==> src/rtl/spi_cmd_pkg.sv <==
// spi_cmd_pkg
//   Shared constants for the SPI command frontend: command opcodes, FSM state
//   encodings, status-byte bit positions and small saturation helpers.
//   Optional feature macro used by the including modules: SPI_CMD_CHECKSUM_EN.
package spi_cmd_pkg;

    // Command byte: [7:4] opcode, [3:0] channel
    localparam logic [3:0] OP_NOP    = 4'h0;
    localparam logic [3:0] OP_STATUS = 4'h1;
    localparam logic [3:0] OP_WRITE  = 4'h2;
    localparam logic [3:0] OP_CLEAR  = 4'h3;

    // FSM state encodings
    localparam logic [1:0] ST_IDLE  = 2'd0;
    localparam logic [1:0] ST_STAT  = 2'd1;
    localparam logic [1:0] ST_WRITE = 2'd2;
    localparam logic [1:0] ST_SKIP  = 2'd3;

    // Status byte layout: {overflow[sel], bad_cmd, chksum_err, free_slots[4:0]}
    localparam int STB_OVF     = 7;
    localparam int STB_BAD     = 6;
    localparam int STB_CHK     = 5;
    localparam int STB_SLOTS_W = 5;

    function automatic logic [7:0] sat_u8(input logic [31:0] v);
        return (v > 32'd255) ? 8'hFF : v[7:0];
    endfunction

    function automatic logic [STB_SLOTS_W-1:0] sat_slots(input logic [31:0] v);
        return (v > 32'd31) ? 5'h1F : v[STB_SLOTS_W-1:0];
    endfunction

endpackage

==> src/rtl/record_assembler.sv <==
// record_assembler
//   Collects RECORD_WORDS SPI words into one record (first word ends up in the
//   MSBs). With SPI_CMD_CHECKSUM_EN defined, one more word follows each record
//   and must equal the XOR of the record words.
// Ports
//   clk, reset   clock, synchronous active-high reset
//   clear        discard the partial record (chip select deasserted)
//   en           word strobe, only asserted while the FSM is in WRITE
//   word         incoming SPI word
//   rec_done     combinational: this strobe completes the record (or checksum)
//   rec_ok       combinational: checksum matches (always 1 without checksum)
//   record       combinational: full record, valid while rec_done is high
// The assembler clears itself on rec_done, so the caller must capture record
// in that same cycle.
module record_assembler import spi_cmd_pkg::*; #(
    parameter int WORD_SIZE    = 8,
    parameter int RECORD_WORDS = 4
) (
    input  logic                              clk,
    input  logic                              reset,
    input  logic                              clear,
    input  logic                              en,
    input  logic [WORD_SIZE-1:0]              word,
    output logic                              rec_done,
    output logic                              rec_ok,
    output logic [WORD_SIZE*RECORD_WORDS-1:0] record
);

    localparam int CNT_W = $clog2(RECORD_WORDS + 2);

`ifdef SPI_CMD_CHECKSUM_EN
    // All record words are held; the final strobe carries the checksum.
    localparam int             SH_W     = WORD_SIZE * RECORD_WORDS;
    localparam logic [CNT_W-1:0] LAST_CNT = CNT_W'(RECORD_WORDS);
`else
    // The final record word is taken straight from the input, so one word less is stored.
    localparam int             SH_W     = WORD_SIZE * (RECORD_WORDS - 1);
    localparam logic [CNT_W-1:0] LAST_CNT = CNT_W'(RECORD_WORDS - 1);
`endif

    logic [CNT_W-1:0] cnt;
    logic [SH_W-1:0]  shreg;

    assign rec_done = en && (cnt == LAST_CNT);

`ifdef SPI_CMD_CHECKSUM_EN
    logic [WORD_SIZE-1:0] acc;

    assign record = shreg;
    assign rec_ok = (acc == word);

    always_ff @(posedge clk) begin
        if (reset || clear || rec_done) begin
            acc <= '0;
        end else if (en) begin
            acc <= acc ^ word;
        end
    end
`else
    assign record = {shreg, word};
    assign rec_ok = 1'b1;
`endif

    always_ff @(posedge clk) begin
        if (reset || clear || rec_done) begin
            cnt   <= '0;
            shreg <= '0;
        end else if (en) begin
            cnt   <= cnt + 1'b1;
            // Truncating cast drops the oldest word off the top.
            shreg <= SH_W'({shreg, word});
        end
    end

endmodule

==> src/rtl/spi_cmd_frontend.sv <==
// spi_cmd_frontend
//   Decodes SPI command bytes and streams fixed-size records into one of
//   NUM_CHANNELS record FIFOs, with sticky error flags and a status byte
//   returned over MISO.
//   Optional feature: SPI_CMD_CHECKSUM_EN adds a per-record XOR checksum word.
// Ports
//   clk, reset        clock, synchronous active-high reset
//   spi_cs            chip select, active low (already synchronised)
//   rx_word/rx_valid  received SPI word and its one-cycle strobe
//   tx_word           word returned on the next SPI transfer (registered)
//   fifo_free_slots   NUM_CHANNELS lanes of SLOTS_W free-slot counts
//   fifo_full         per-channel full
//   fifo_wr_en        one-hot, one-cycle record push
//   fifo_wr_data      pushed record, first received word in the MSBs
//   overflow          sticky per channel: record dropped on a full FIFO
//   bad_cmd           sticky: illegal opcode or channel
//   chksum_err        sticky: checksum mismatch (0 without the checksum feature)
//   drop_count        saturating count of dropped records
//   busy              FSM not idle
module spi_cmd_frontend import spi_cmd_pkg::*; #(
    parameter int WORD_SIZE    = 8,
    parameter int RECORD_WORDS = 4,
    parameter int NUM_CHANNELS = 2,
    parameter int SLOTS_W      = 5
) (
    input  logic                              clk,
    input  logic                              reset,
    input  logic                              spi_cs,
    input  logic [WORD_SIZE-1:0]              rx_word,
    input  logic                              rx_valid,
    output logic [WORD_SIZE-1:0]              tx_word,
    input  logic [NUM_CHANNELS*SLOTS_W-1:0]   fifo_free_slots,
    input  logic [NUM_CHANNELS-1:0]           fifo_full,
    output logic [NUM_CHANNELS-1:0]           fifo_wr_en,
    output logic [WORD_SIZE*RECORD_WORDS-1:0] fifo_wr_data,
    output logic [NUM_CHANNELS-1:0]           overflow,
    output logic                              bad_cmd,
    output logic                              chksum_err,
    output logic [7:0]                        drop_count,
    output logic                              busy
);

    localparam int REC_W = WORD_SIZE * RECORD_WORDS;

    logic                    rx;
    logic [1:0]              state_q, state_d;
    logic [3:0]              sel_q, sel_d;
    logic [NUM_CHANNELS-1:0] ovf_q, sel_oh;
    logic                    bad_q, chk_bit;
    logic [7:0]              drop_q;
    logic [NUM_CHANNELS-1:0] wr_en_q;
    logic [REC_W-1:0]        wr_data_q;
    logic [WORD_SIZE-1:0]    tx_q, tx_d;

    logic                    rec_done, rec_ok;
    logic [REC_W-1:0]        rec;
    logic                    set_bad, do_clear, push, drop_ovf, drop_chk;

    // Channel-indexed views padded to the full 4-bit channel space so sel can
    // index them directly; entries beyond NUM_CHANNELS read as zero.
    logic [15:0][SLOTS_W-1:0] slots_arr;
    logic [15:0]              full_ext, ovf_ext;

    assign full_ext = 16'(fifo_full);
    assign ovf_ext  = 16'(ovf_q);

    for (genvar g = 0; g < 16; g++) begin : g_slots
        if (g < NUM_CHANNELS) begin : g_used
            assign slots_arr[g] = fifo_free_slots[g*SLOTS_W +: SLOTS_W];
        end else begin : g_pad
            assign slots_arr[g] = '0;
        end
    end

    for (genvar g = 0; g < NUM_CHANNELS; g++) begin : g_oh
        assign sel_oh[g] = (sel_q == 4'(g));
    end

    // A strobe is only meaningful while the part is selected.
    assign rx = rx_valid & ~spi_cs;

    record_assembler #(
        .WORD_SIZE    (WORD_SIZE),
        .RECORD_WORDS (RECORD_WORDS)
    ) u_asm (
        .clk      (clk),
        .reset    (reset),
        .clear    (spi_cs),
        .en       (rx && (state_q == ST_WRITE)),
        .word     (rx_word),
        .rec_done (rec_done),
        .rec_ok   (rec_ok),
        .record   (rec)
    );

    // Next-state / action decode
    always_comb begin
        logic [3:0] op, ch;
        op       = rx_word[7:4];
        ch       = rx_word[3:0];
        state_d  = state_q;
        sel_d    = sel_q;
        set_bad  = 1'b0;
        do_clear = 1'b0;
        push     = 1'b0;
        drop_ovf = 1'b0;
        drop_chk = 1'b0;
        if (rx) begin
            case (state_q)
                ST_IDLE: begin
                    if ((32'(ch) >= NUM_CHANNELS) || (op > OP_CLEAR)) begin
                        set_bad = 1'b1;
                        state_d = ST_SKIP;
                    end else begin
                        case (op)
                            OP_STATUS: begin sel_d = ch; state_d = ST_STAT;  end
                            OP_WRITE:  begin sel_d = ch; state_d = ST_WRITE; end
                            OP_CLEAR:  begin sel_d = ch; do_clear = 1'b1;    end
                            default:   ;
                        endcase
                    end
                end
                ST_STAT:  state_d = ST_IDLE;
                ST_WRITE: begin
                    // A bad checksum takes precedence over a full FIFO.
                    if (rec_done) begin
                        if (!rec_ok)                drop_chk = 1'b1;
                        else if (full_ext[sel_q])   drop_ovf = 1'b1;
                        else                        push     = 1'b1;
                    end
                end
                default: ;
            endcase
        end
        if (spi_cs) state_d = ST_IDLE;
    end

    // tx_word reflects where this word leaves the FSM, so the STATUS command
    // itself loads the status byte for the following transfer.
    always_comb begin
        logic [7:0] stat;
        stat = 8'h00;
        stat[STB_OVF] = ovf_ext[sel_d];
        stat[STB_BAD] = bad_q;
        stat[STB_CHK] = chk_bit;
        stat[STB_SLOTS_W-1:0] = sat_slots(32'(slots_arr[sel_d]));
        tx_d = (state_d == ST_STAT) ? stat : sat_u8(32'(slots_arr[sel_d]));
    end

    always_ff @(posedge clk) begin
        if (reset) begin
            state_q   <= ST_IDLE;
            sel_q     <= '0;
            ovf_q     <= '0;
            bad_q     <= 1'b0;
            drop_q    <= '0;
            wr_en_q   <= '0;
            wr_data_q <= '0;
            tx_q      <= '0;
        end else begin
            state_q <= state_d;
            sel_q   <= sel_d;
            wr_en_q <= '0;
            if (push) begin
                wr_en_q   <= sel_oh;
                wr_data_q <= rec;
            end
            if (set_bad) bad_q <= 1'b1;
            if (do_clear) begin
                ovf_q  <= '0;
                bad_q  <= 1'b0;
                drop_q <= '0;
            end
            if (drop_ovf) ovf_q <= ovf_q | sel_oh;
            if ((drop_ovf || drop_chk) && (drop_q != 8'hFF)) drop_q <= drop_q + 8'd1;
            if (rx) tx_q <= tx_d;
        end
    end

`ifdef SPI_CMD_CHECKSUM_EN
    logic chk_q;

    always_ff @(posedge clk) begin
        if (reset)         chk_q <= 1'b0;
        else if (do_clear) chk_q <= 1'b0;
        else if (drop_chk) chk_q <= 1'b1;
    end

    assign chk_bit = chk_q;
`else
    assign chk_bit = 1'b0;
`endif

    assign tx_word      = tx_q;
    assign fifo_wr_en   = wr_en_q;
    assign fifo_wr_data = wr_data_q;
    assign overflow     = ovf_q;
    assign bad_cmd      = bad_q;
    assign chksum_err   = chk_bit;
    assign drop_count   = drop_q;
    assign busy         = (state_q != ST_IDLE);

endmodule
==> config.mk <==
export PLATFORM = asap7
export DESIGN_NAME = spi_cmd_frontend
export DESIGN_NICKNAME = d
export VERILOG_FILES = /design/src/rtl/spi_cmd_pkg.sv /design/src/rtl/record_assembler.sv /design/src/rtl/spi_cmd_frontend.sv
export SDC_FILE = /design/constraint.sdc
export NUM_CORES = 1
export LEC_CHECK = 0
export ABC_AREA = 1
export ABC_CLOCK_PERIOD_IN_PS = 545
export BUFFER_PORTS_ARGS = -buffer_cell BUFx2_ASAP7_75t_R
export CORE_ASPECT_RATIO = 1.75
export CORE_UTILIZATION = 50
export CORNER = WC
export CTS_CLUSTER_DIAMETER = 10
export CTS_CLUSTER_SIZE = 14
export DETAILED_ROUTE_END_ITERATION = 8
export GPL_ROUTABILITY_DRIVEN = 0
export GPL_TIMING_DRIVEN = 0
export PLACE_DENSITY = 0.71
export SLEW_MARGIN = 10
export SYNTH_ARGS = -nofsm -noshare
export SYNTH_HDL_FRONTEND = slang
export SYNTH_HIERARCHICAL = 1
export SYNTH_MINIMUM_KEEP_SIZE = 0
export SYNTH_SLANG_ARGS = --single-unit
==> constraint.sdc <==
# times in ps, capacitances in fF
create_clock -name clk -period 545 [get_ports clk]
set_input_delay 109 -clock clk [delete_from_list [all_inputs] [get_ports clk]]
set_output_delay 109 -clock clk [all_outputs]
set_load 0.5 [all_outputs]
# Yosys cells after proc, flatten, opt, wreduce, memory -nomap -nowiden
# Cells that the tools add are included.
[op_classes] n_addsub=2 mul=0 n_div=0 n_lt_le_gt_ge=4 eq_ne=9 n_shift=0 muxes=35 bitwise=4 n_reduce_logical=14
[ops] op="$mux 8" count=3
[ops] op="$bmux 5 s4" count=1
[ops] op="$mux 1" count=17
[ops] op="$mux 4" count=4
[ops] op="$lt 4x5->1 const B" count=2
[ops] op="$mux 2" count=5
[ops] op="$add 8x1->8 const B" count=1
[ops] op="$bmux 1 s4" count=2
[ops] op="$eq 4x1->1 const B" count=2
[ops] op="$eq 4x2->1 const B" count=2
[ops] op="$ne 8x8->1 const B" count=1
[ops] op="$pmux 2 s2" count=2
[ops] op="$reduce_bool 2->1" count=3
[ops] op="$mux 5" count=1
[ops] op="$eq 2x1->1 const B" count=2
[ops] op="$ge 4x2->1 const B" count=1
[ops] op="$gt 4x2->1 const B" count=1
[ops] op="$logic_not 4->1" count=1
[ops] op="$reduce_or 2->1" count=2
[ops] op="$add 3x1->3 const B" count=1
[ops] op="$eq 3x2->1 const B" count=1
[ops] op="$logic_and 1x1->1" count=3
[ops] op="$logic_or 1x1->1" count=3
[ops] op="$reduce_or 3->1" count=1
[ops] op="5 further kinds" count=6
[word_totals] register_bits=86 latchBits=0 ram_bits=0 romBits=0 input_bits=24 output_inout_bits=55 elab_cells=78 mem_count=0

# Longest topological paths before layout
# Gate-level depths: netlist (run 1).
[depth] depth_word=9 ltp_mapped=14 depth_no_buf=11

# Modules after synthesis
# Netlist (run 1), hierarchy kept.
[by_module_without_submodules] mod="spi_cmd_frontend" instances=1 cells_per_inst=348 area_per_inst_um2=44.002 seq_area_each_um2=16.913
[by_module_without_submodules] mod="record_assembler" instances=1 cells_per_inst=155 area_per_inst_um2=18.662 seq_area_each_um2=7.873

# Worst setup path before layout (run 1)
# Ideal clock, no wire load.
[synth_path] path_kind="input port to flip-flop" start="input rx_valid" end="register drop_q[0], in the netlist drop_count[0]" arrival_ps=458.6 required_time_ps=515.8 slack_ps=57.2 stages=13 cell_sequence="INVx2 > NOR2x2 > AND3x1 > BUFx6f > BUFx6f > NAND2x2 > NOR2x1 > NAND2x1 > AOI21x1 > OAI21x1 > BUFx6f > AO21x1 > NOR2x2"
[synth_between] elab_chain_cells=8 elab_cells_between_ends=10 cone_classes="5 x mux; 1 x bitwise; 4 x reduce/logical"
[synth_rtl] item="start, declared" line="spi_cmd_frontend.sv:30" rtl="input logic rx_valid,"
[synth_rtl] item="$and 1x1->1 (*)" line="spi_cmd_frontend.sv:80" rtl="assign rx = rx_valid & ~spi_cs;"
[synth_rtl] item="$logic_and 1x1->1 (*)" line="spi_cmd_frontend.sv:89" rtl=".en (rx && (state_q == ST_WRITE)),"
[synth_rtl] item="$logic_and 1x1->1 (*)" line="record_assembler.sv:44" rtl="assign rec_done = en && (cnt == LAST_CNT);"
[synth_rtl] item="named net rec_done" line="spi_cmd_frontend.sv:55" rtl="logic rec_done, rec_ok;"
[synth_rtl] item="$mux 1 (*)" line="spi_cmd_frontend.sv:126" rtl="if (rec_done) begin"
[synth_rtl] item="$mux 1 (*)" line="spi_cmd_frontend.sv:109" rtl="case (state_q)"
[synth_rtl] item="$mux 1 (*)" line="spi_cmd_frontend.sv:108" rtl="if (rx) begin"
[synth_rtl] item="$logic_and 1x1->1 (*)" line="spi_cmd_frontend.sv:175" rtl="if ((drop_ovf || drop_chk) && (drop_q != 8'hFF)) drop_q <= drop_q + 8'd1;"
[synth_rtl] item="$mux 8 or $reduce_bool 2->1 (tied branches)"
[synth_rtl] item="end signal, assigned" line="spi_cmd_frontend.sv:175"
[synth_rtl] item="end, declared" line="spi_cmd_frontend.sv:50" rtl="logic [7:0] drop_q;"
# The timed path passes the listed nets; every way through them passes the cells marked *.
# A chain may end at the register's enable or synchronous reset.

# Final worst setup path (run 1)
[layout_path] start="register state_q[1]" end="register drop_q[0], in the netlist drop_count[0]"
[layout_between] elab_chain_cells=8 elab_cells_between_ends=12 cone_classes="1 x eq/ne; 6 x mux; 5 x reduce/logical"
[layout_rtl] item="start, declared" line="spi_cmd_frontend.sv:46" rtl="logic [1:0] state_q, state_d;"
[layout_rtl] item="start signal, assigned" line="spi_cmd_frontend.sv:161" rtl="state_q <= state_d;"
[layout_rtl] item="$eq 2x2->1 (*)" line="spi_cmd_frontend.sv:89"
[layout_rtl] item="$logic_and 1x1->1 (*)" line="spi_cmd_frontend.sv:89"
[layout_rtl] item="$logic_and 1x1->1 (*)" line="record_assembler.sv:44"
[layout_rtl] item="named net rec_done" line="spi_cmd_frontend.sv:55"
[layout_rtl] item="$mux 1 (*)" line="spi_cmd_frontend.sv:126"
[layout_rtl] item="$mux 1 (*)" line="spi_cmd_frontend.sv:109"
[layout_rtl] item="$mux 1 (*)" line="spi_cmd_frontend.sv:108"
[layout_rtl] item="$logic_and 1x1->1 (*)" line="spi_cmd_frontend.sv:175"
[layout_rtl] item="$mux 8 or $reduce_bool 2->1 (tied branches)"
# Marks and branches as above.

==> impl_results.md, run 1 <==
- M2 WL: 371 um
- PD cells: 3709 nW/um2
- Max VDD drop: 0.001061 V
- IO buf count: 76
- HP Class: input port to register
- Number of global-route vias before repair: 4,138
- FP Rows: 54
- M3 routed WL: 620 um
- CP max FO: 10
- Net count, final: 615
- Clock skew: 5.934 ps
- First-pass GRT wire length: 1855 um
- Warnings from Yosys: 33
- GRT Total Usage: 8.188%
- Yosys cell types: 28
- Share of cells above drive strength 1: 27.18%
- Clk Tree Root Cell: BUFx4
- Final core occ: 60.03%
- Seq/Total Area, Yosys: 39.55%
- M4 wire len: 65 um
- Top cell type's share of synthesized area: 39.55%
- LEAKAGE: 0.9861 uW
- Tmin final: 477.5 ps
- Final Hold Viols: 0
- ANT cells: 0
- WP depth: 12
- Initial DRC Count: 89
- Hold_buf cts: 0
- Post-DP HPWL: 918.3 um
- CTS tree: built
- Least-Margin Pin Slew: 120.9 ps
- Layout area overhead: 17.66%
- 1st-pass router iterations: 4
- Grt ovf: 0
- Crit-path leading delay family: simple AND/OR/NAND/NOR gates
- Clk Latency, worst-skew pair: 94 ps
- Synth Cell Area: 62.67 um2
- Slew Viols, Final: 0
- Period utilisation layout: 87.62%
- Die area: 175.9 um2
- Clock-pin slew on the worst setup and hold paths: 38 ps
- Top cell by count, worst path: BUFx6f
- Rel. slew slack: 62.21%
- Die W: 10.46 um
- # setup viols final: 0
- Starting Density: 51.02%
- Most frequent cells in the layout: 98 x INVx1, 96 x BUFx2, 85 x DFFHQNx1
- Post-synthesis sequential element count: 85
- Synth area leader: DFFHQNx1
- Routed via count: 3,970
- CP Data Required Time: 618 ps
- Post-CTS setup buffer count: 0
- Crit Path Class: register to register
- Finished Layout Cells: 704
- Vias per Instance: 5.639
- Final wirelength: 1113 um
- Crit path cell chain: INVx1 -> AND3x1 -> BUFx6f -> BUFx6f -> NAND2x2 -> NOR2x1 -> NAND2x1 -> AOI21x1 -> OAI21x1 -> BUFx6f -> AO21x1 -> NOR2x2
- Placeable Area: 122.8 um2
- Reg2reg path depth: 12
- H-tree Lvls: 3
- Setup TNS: 0 ps
- Crit path buffers/inverters: 4
- Mean area per synthesized cell: 0.1246 um2
- Largest net degree at the start of global routing: 15
- Critical path startpoint category: register
- Most common cell after layout, fill and taps aside: INVx1
- Clock tree sinks: 85
- Hold Path Depth: 3
- Max stage delay cell, worst path: DFFHQNx1
- Gate Count Post-Synth: 503
- Max-cap violations: 0
- Post-DRT Antenna Nets: 0
- Setup crit end kind: register
- CP max stage delay: 103 ps
- Post-route DRC: 0
- Status: finished, final reports clean
- Die Ht: 16.81 um
- Cts repair resizes: 0
- Post-route total power: 273.5 uW
- Total CTS buffers: 9
- RSZ-0062 raised after global routing: false
- Placed cells: 688
- Synth top area cells: DFFHQNx1 40%, AOI21x1 14%, OAI21x1 8.2%
- WL per Instance: 1.581 um
- Max clock buf depth: 2
- Worst EP arrival: 551 ps
- I/O Pins: 79
- Max Freq: 2094 MHz
[worst reg2reg max path, stage delays in order, from the launching register on]
cell and delay [ps]:
DFFHQNx1 103, INVx1 22, AND3x1 43, BUFx6f 29, BUFx6f 26, NAND2x2 20
NOR2x1 27, NAND2x1 19, AOI21x1 36, OAI21x1 29, BUFx6f 42, AO21x1 46
NOR2x2 16
[layout make-up]
cell class	count	area, um2
clock buffer	14	1.939
tap	108	3.149
inverter	102	4.622
buffer	36	3.849
multi-input combinational	278	29.32
tie	3	0.1312
sequential	85	24.79
timing repair buffer	76	5.540
clock inverter	2	0.3937
fill	725	49.09
[flip-flops by register name (all words and copies together), names as in the netlist]
register	flops
overflow	2
tx_word	7
bad_cmd	1
fifo_wr_en	2
u_asm/cnt	3
fifo_wr_data	32
drop_count	8
sel_q	4
u_asm/shreg	24
state_q	2
[logic make-up (layout without fill, tap and decap cells)]
family          after synthesis  after routing  synth area share (%)
compound gates              147            147                 26.29
xor+xnor                      2              2                0.5119
simple gates                129            129                 19.99
other cells                   2              3                0.1396
flops                        85             85                 39.55
buf+inv                     138            230                 13.52
[per-layer routing]
layer	global-route usage (%)	part of all wire (%)
M4	2.665	5.8
M7	0	0
M5	3.394	5.0
M3	18.89	56
M6	0	0
M2	14.51	33
[power breakdown]
| group | total (uW) | internal, uW | switching [uW] | leakage [uW] |
|---|---|---|---|---|
| Clock | 106 | 55.0 | 50.8 | 0.0390 |
| Combinational | 21.6 | 8.27 | 12.6 | 0.733 |
| Sequential | 146 | 145 | 0.422 | 0.214 |
| Total | 273 | 209 | 63.9 | 0.986 |
[final timing paths]
check              startpoint  slack (ps)               end
min reg2reg  fifo_wr_data[19]          77  fifo_wr_data[19]
max                state_q[1]          67     drop_count[0]
max reg2reg        state_q[1]          67     drop_count[0]
min                     reset          67      u_asm/cnt[0]
[cell usage after synthesis]
library cell	count
NAND2x1	36
DFFHQNx1	85
BUFx3	5
AND3x2	1
BUFx12f	3
TIELOx1	1
NAND2x2	1
INVx5	1
OA21x2	10
BUFx6f	8
AND3x1	12
OR3x1	1
OAI21x1	44
BUFx2	20
AND2x4	1
NOR2x2	4
OA211x2	2
INVx1	98
AOI21x1	73
NOR2x1	52
AO21x1	18
TIEHIx1	1
NAND3x1	11
INVx6	1
INVx2	2
NOR3x1	1
XOR2x2	2
AND2x2	9
[per-stage QoR]
step / setup WS (ps) / hold WS, ps / cell area [um2]
6_report: 67.46 / 67.38 / 73.73
5_1_grt: 44.83 / 62.89 / 73.73
4_1_cts: 65.48 / 65.10 / 73.73
3_5_place_dp: -20.40 / 78.55 / 71.40
3_3_place_gp: -19.46 / 77.82 / 71.40
2_1_floorplan: 57.18 / 75.62 / 62.71
(Power assumes the default switching activity.)
==> run 2: changes to the inputs <==
Settings changed: PLACE_DENSITY 0.71 to 0.8.
==> impl_results.md, run 2 (synthesis gave the netlist of run 1 again) <==
- Post-route total power: 279.8 uW
- CP Data Required Time: 620 ps
- I/O Pins: 79
- First-pass GRT wire length: 1878 um
- CTS tree: built
- Period utilisation layout: 89.03%
- Clock-pin slew on the worst setup and hold paths: 44 ps
- R2r startpoint: state_q[1]
- PD cells: 3774 nW/um2
- IO buf count: 76
- FF+latch area: 24.79 um2
- Routed via count: 4,040
- Post-CTS setup buffer count: 0
- FP Rows: 54
- Share of cells above drive strength 1: 27.18%
- # setup viols final: 0
- Clk Tree Root Cell: BUFx4
- # fillers: 646
- Hold Startpoint: rx_valid
- Reg2reg path depth: 12
- Max Freq: 2061 MHz
- Clock tree sinks: 85
- Placed inst area: 71.40 um2
- Tmin final: 485.2 ps
- GRT Total Usage: 8.278%
- Hold_buf cts: 0
- Net count, final: 615
- Most common cell after layout, fill and taps aside: INVx1
- WL per Instance: 1.597 um
- Final worst slack: 59.80 ps
- Worst reg2reg path endpoint: drop_count[0]
- Total CTS buffers: 9
- Crit. Startpoint: state_q[1]
- Final wirelength: 1124 um
- Cts repair resizes: 0
- Slew Viols, Final: 0
- Multi-input combinational cell area: 29.32 um2
- H-tree Lvls: 3
- Least-Margin Pin Slew: 116.7 ps
- Die area: 175.9 um2
- Status: finished, final reports clean
- Worst setup path endpoint: drop_count[0]
- Layout area overhead: 18.29%
- CP max FO: 10
- Max VDD drop: 0.001767 V
- Pre-CTS setup slack: -20.24 ps
- Setup TNS: 0 ps
- Worst EP arrival: 560 ps
- Post-DP HPWL: 922.5 um
- LEAKAGE: 0.9904 uW
- Max clock buf depth: 2
- Die Ht: 16.81 um
- Placeable Area: 122.8 um2
- Grt ovf: 0
- Max-cap violations: 0
- Clk Latency, worst-skew pair: 96 ps
- Crit Path Class: register to register
- Number of global-route vias before repair: 4,143
- Most frequent cells in the layout: 98 x INVx1, 96 x BUFx2, 85 x DFFHQNx1
- Post-route DRC: 0
- Starting Density: 51.02%
- HP Class: input port to register
- Number of flip-flops in the largest register: 32
- Final Cell Area: 74.12 um2
- 1st-pass router iterations: 3
- Vias per Instance: 5.739
- Final Hold Viols: 0
- Final core occ: 60.35%
- RSZ-0062 raised after global routing: false
- Rel. slew slack: 63.54%
- Initial DRC Count: 67
- Setup crit end kind: register
- Largest net degree at the start of global routing: 17
- Die W: 10.46 um
- Post-DRT Antenna Nets: 0
- R2r setup slk: 60 ps
- Clock skew: 7.303 ps
- Critical path startpoint category: register
- ANT cells: 0
[run 2: cell count changes in the layout (fill, tap and decap cells not counted)]
cell | before | now
INVx6 | 1 | 2
BUFx24 | 0 | 2
CKINVDCx5p33 | 1 | 2
BUFx10 | 5 | 0
INVx5 | 1 | 2
[run 2: metrics by stage]
| stage | hold WS (ps) | cells |
|---|---|---|
| after floorplan | 75.62 | 504 |
| after global placement | 77.85 | 688 |
| after detailed placement | 78.25 | 688 |
| after CTS | 61.68 | 704 |
| after global routing | 61.74 | 704 |
| final | 65.33 | 704 |
[run 2: how the worst min path moves through the flow]
stage                                   to  slack, ps  cells past startpoint
after floorplan           fifo_wr_data[10]         76                      1
after global placement    fifo_wr_data[10]         78                      1
after detailed placement  fifo_wr_data[18]         78                      1
after CTS                     u_asm/cnt[0]         62                      3
after global routing          u_asm/cnt[0]         62                      3
final                           tx_word[1]         65                      3
[run 2: where the power goes]
group          total (uW)  leakage [uW]  internal [uW]  switching (uW)
Sequential            146         0.214            145           0.424
Combinational        21.6         0.733           8.27            12.6
Clock                 112        0.0434           57.1            55.1
[run 2: area by class of cell]
type                            count  area share [%]
Timing Repair Buffer               76           7.474
Buffer                             36           5.193
Clock buffer                       11           2.419
Tap cell                          108           4.249
Tie cell                            3          0.1770
Sequential cell                    85           33.44
Inverter                          102           6.235
Clock inverter                      5           1.259
Multi-Input combinational cell    278           39.56
[run 2: metal layers]
layer / wire, um / GRT usage [%]
M6: 0 / 0
M5: 43 / 3.068
M4: 77 / 2.826
M2: 377 / 14.82
M7: 0 / 0
M3: 626 / 19.16
[run 2: worst max-delay path: stages (launching register included)]
cell      delay [ps]
DFFHQNx1         106
INVx1             25
AND3x1            44
BUFx6f            29
BUFx6f            26
NAND2x2           20
NOR2x1            27
NAND2x1           19
AOI21x1           37
OAI21x1           28
BUFx6f            43
AO21x1            45
NOR2x2            15
==> run 3: changes to the inputs <==
Settings changed: RECOVER_POWER set to 100.
==> impl_results.md, run 3 (synthesis gave the netlist of run 1 again) <==
- Status: finished, final reports clean
- Hold_buf cts: 0
- Pre-CTS setup slack: -20.24 ps
- ANT cells: 0
- Hold Path Sink: tx_word[1]
- Post-CTS setup buffer count: 0
- WL per Instance: 1.599 um
- Critical path startpoint category: register
- Routed via count: 4,054
- Number of global-route vias before repair: 4,143
- Die W: 10.46 um
- Rel. slew slack: 63.54%
- Setup crit end kind: register
- I/O Pins: 79
- PD cells: 3788 nW/um2
- Clk pwr share: 40.2%
- 1st-pass router iterations: 2
- CP Data Required Time: 617 ps
- Placed inst area: 71.40 um2
- CP max stage delay: 107 ps
- RSZ-0062 raised after global routing: false
- Sw Pwr: 68.42 uW
- First-pass GRT wire length: 1878 um
- Slew Viols, Final: 0
- Max Freq: 1993 MHz
- R2r setup slk: 43 ps
- Initial DRC Count: 57
- Cell internal pwr: 210.2 uW
- Crit path cell chain: INVx1 -> AND3x1 -> BUFx2 -> BUFx6f -> NAND2x2 -> NOR2x1 -> AND3x1 -> AND2x4 -> INVx6 -> BUFx6f -> AOI21x1
- Die area: 175.9 um2
- Switching Share: 24.47%
- # setup viols final: 0
- Cts repair resizes: 0
- Tmin final: 501.8 ps
- Clk Tree Root Cell: BUFx4
- GRT Total Usage: 8.278%
- IO buf count: 76
- FP Rows: 54
- Post-DRT Antenna Nets: 0
- Max stage delay cell, worst path: DFFHQNx1
- CP max FO: 10
- Number of flip-flops in the largest register: 32
- Post-DP HPWL: 922.5 um
- Sequential power share: 52.2%
- Layout area overhead: 17.82%
- Logic pwr share: 7.6%
- Clk Latency, worst-skew pair: 97 ps
- Vias per Instance: 5.759
- Max-cap violations: 0
- Max VDD drop: 0.001771 V
- Placeable Area: 122.8 um2
- R2r startpoint: state_q[1]
- Clock-pin slew on the worst setup and hold paths: 44 ps
- Final Hold Viols: 0
- LEAKAGE: 0.9773 uW
- Most common cell after layout, fill and taps aside: BUFx2
- Hold Path Depth: 3
- Post-route DRC: 0
- Clock tree sinks: 85
- H-tree Lvls: 3
- Most frequent cells in the layout: 102 x BUFx2, 99 x INVx1, 85 x DFFHQNx1
- Hold Startpoint: rx_valid
- Final wirelength: 1126 um
- Max clock buf depth: 2
- Final worst slack: 43.18 ps
- HP Class: input port to register
- Worst EP arrival: 574 ps
- Hold Worst Slack: 64.88 ps
- Starting Density: 51.02%
- Total CTS buffers: 9
- Net count, final: 615
- # fillers: 657
- Die Ht: 16.81 um
- Final Cell Area: 73.83 um2
- Crit Path Class: register to register
- CTS tree: built
- Largest net degree at the start of global routing: 17
- Share of cells above drive strength 1: 26.85%
- Reg2reg path depth: 11
- Least-Margin Pin Slew: 116.7 ps
- Worst reg2reg path endpoint: fifo_wr_data[30]
- Period utilisation layout: 92.08%
- Clock skew: 7.717 ps
- Grt ovf: 0
run 3: cell types whose count changed in the layout (fill, tap and decap cells not counted):
cell | before | now
AND3x2 | 1 | 0
INVx2 | 2 | 1
BUFx6f | 8 | 5
INVx1 | 98 | 99
BUFx3 | 5 | 2
BUFx2 | 96 | 102
AND3x1 | 12 | 13
run 3: worst max path at each step:
stage                          start          endpoint  slack, ps  cells past startpoint
after floorplan             rx_valid     drop_count[0]         57                     13
after detailed placement    rx_valid     drop_count[0]        -20                     14
final                     state_q[1]  fifo_wr_data[30]         43                     11
after global placement      rx_valid     drop_count[0]        -16                     14
after CTS                 state_q[1]     drop_count[0]         59                     12
after global routing      state_q[1]  fifo_wr_data[30]         27                     12
run 3: power groups by stage:
stage | Sequential (uW) | Combinational, uW | Clock, uW
CTS | 146 | 21.8 | 114
global route | 146 | 22.5 | 118
detailed placement | 152 | 21.7 | 0
finish | 146 | 21.3 | 113
floorplan | 152 | 15.7 | 0
global placement | 152 | 21.5 | 0
run 3: layout make-up:
class | count | area [um2] | share of cell area, %
inverters | 102 | 4.607 | 6.240
clock buffers | 11 | 1.793 | 2.429
well taps | 108 | 3.149 | 4.265
multi-input cells | 278 | 29.31 | 39.69
plain buffers | 36 | 3.587 | 4.858
flip-flops and latches | 85 | 24.79 | 33.57
clock inverters | 5 | 0.9331 | 1.264
repair buffers | 76 | 5.540 | 7.504
tie cells | 3 | 0.1312 | 0.1777
run 3: through the flow:
stage | instances | total power, uW | utilization (%) | setup TNS [ps]
global route | 704 | 286.4 | 60.11 | 0
floorplan | 504 | 167.9 | - | 0
CTS | 704 | 281.3 | 60.35 | 0
detailed placement | 688 | 174.0 | 58.13 | -521.8
finish | 704 | 279.6 | 60.11 | 0
global placement | 688 | 173.8 | 58.13 | -432.0
run 3: worst max-delay path, delay by kind of cell (launching register included):
family | cells | cell delay [ps]
flops | 1 | 107
simple gates | 5 | 189
buf+inv | 5 | 156
compound gates | 1 | 20
run 3: routing by layer:
metal	wire (um)	track usage [%]	part of all wire (%)	vias up
M2	383	14.82	34	2135
M7	0	0	0	-
M1	-	-	-	1720
M3	623	19.16	55	150
M6	0	0	0	0
M5	43	3.068	3.8	0
M4	76	2.826	6.7	49
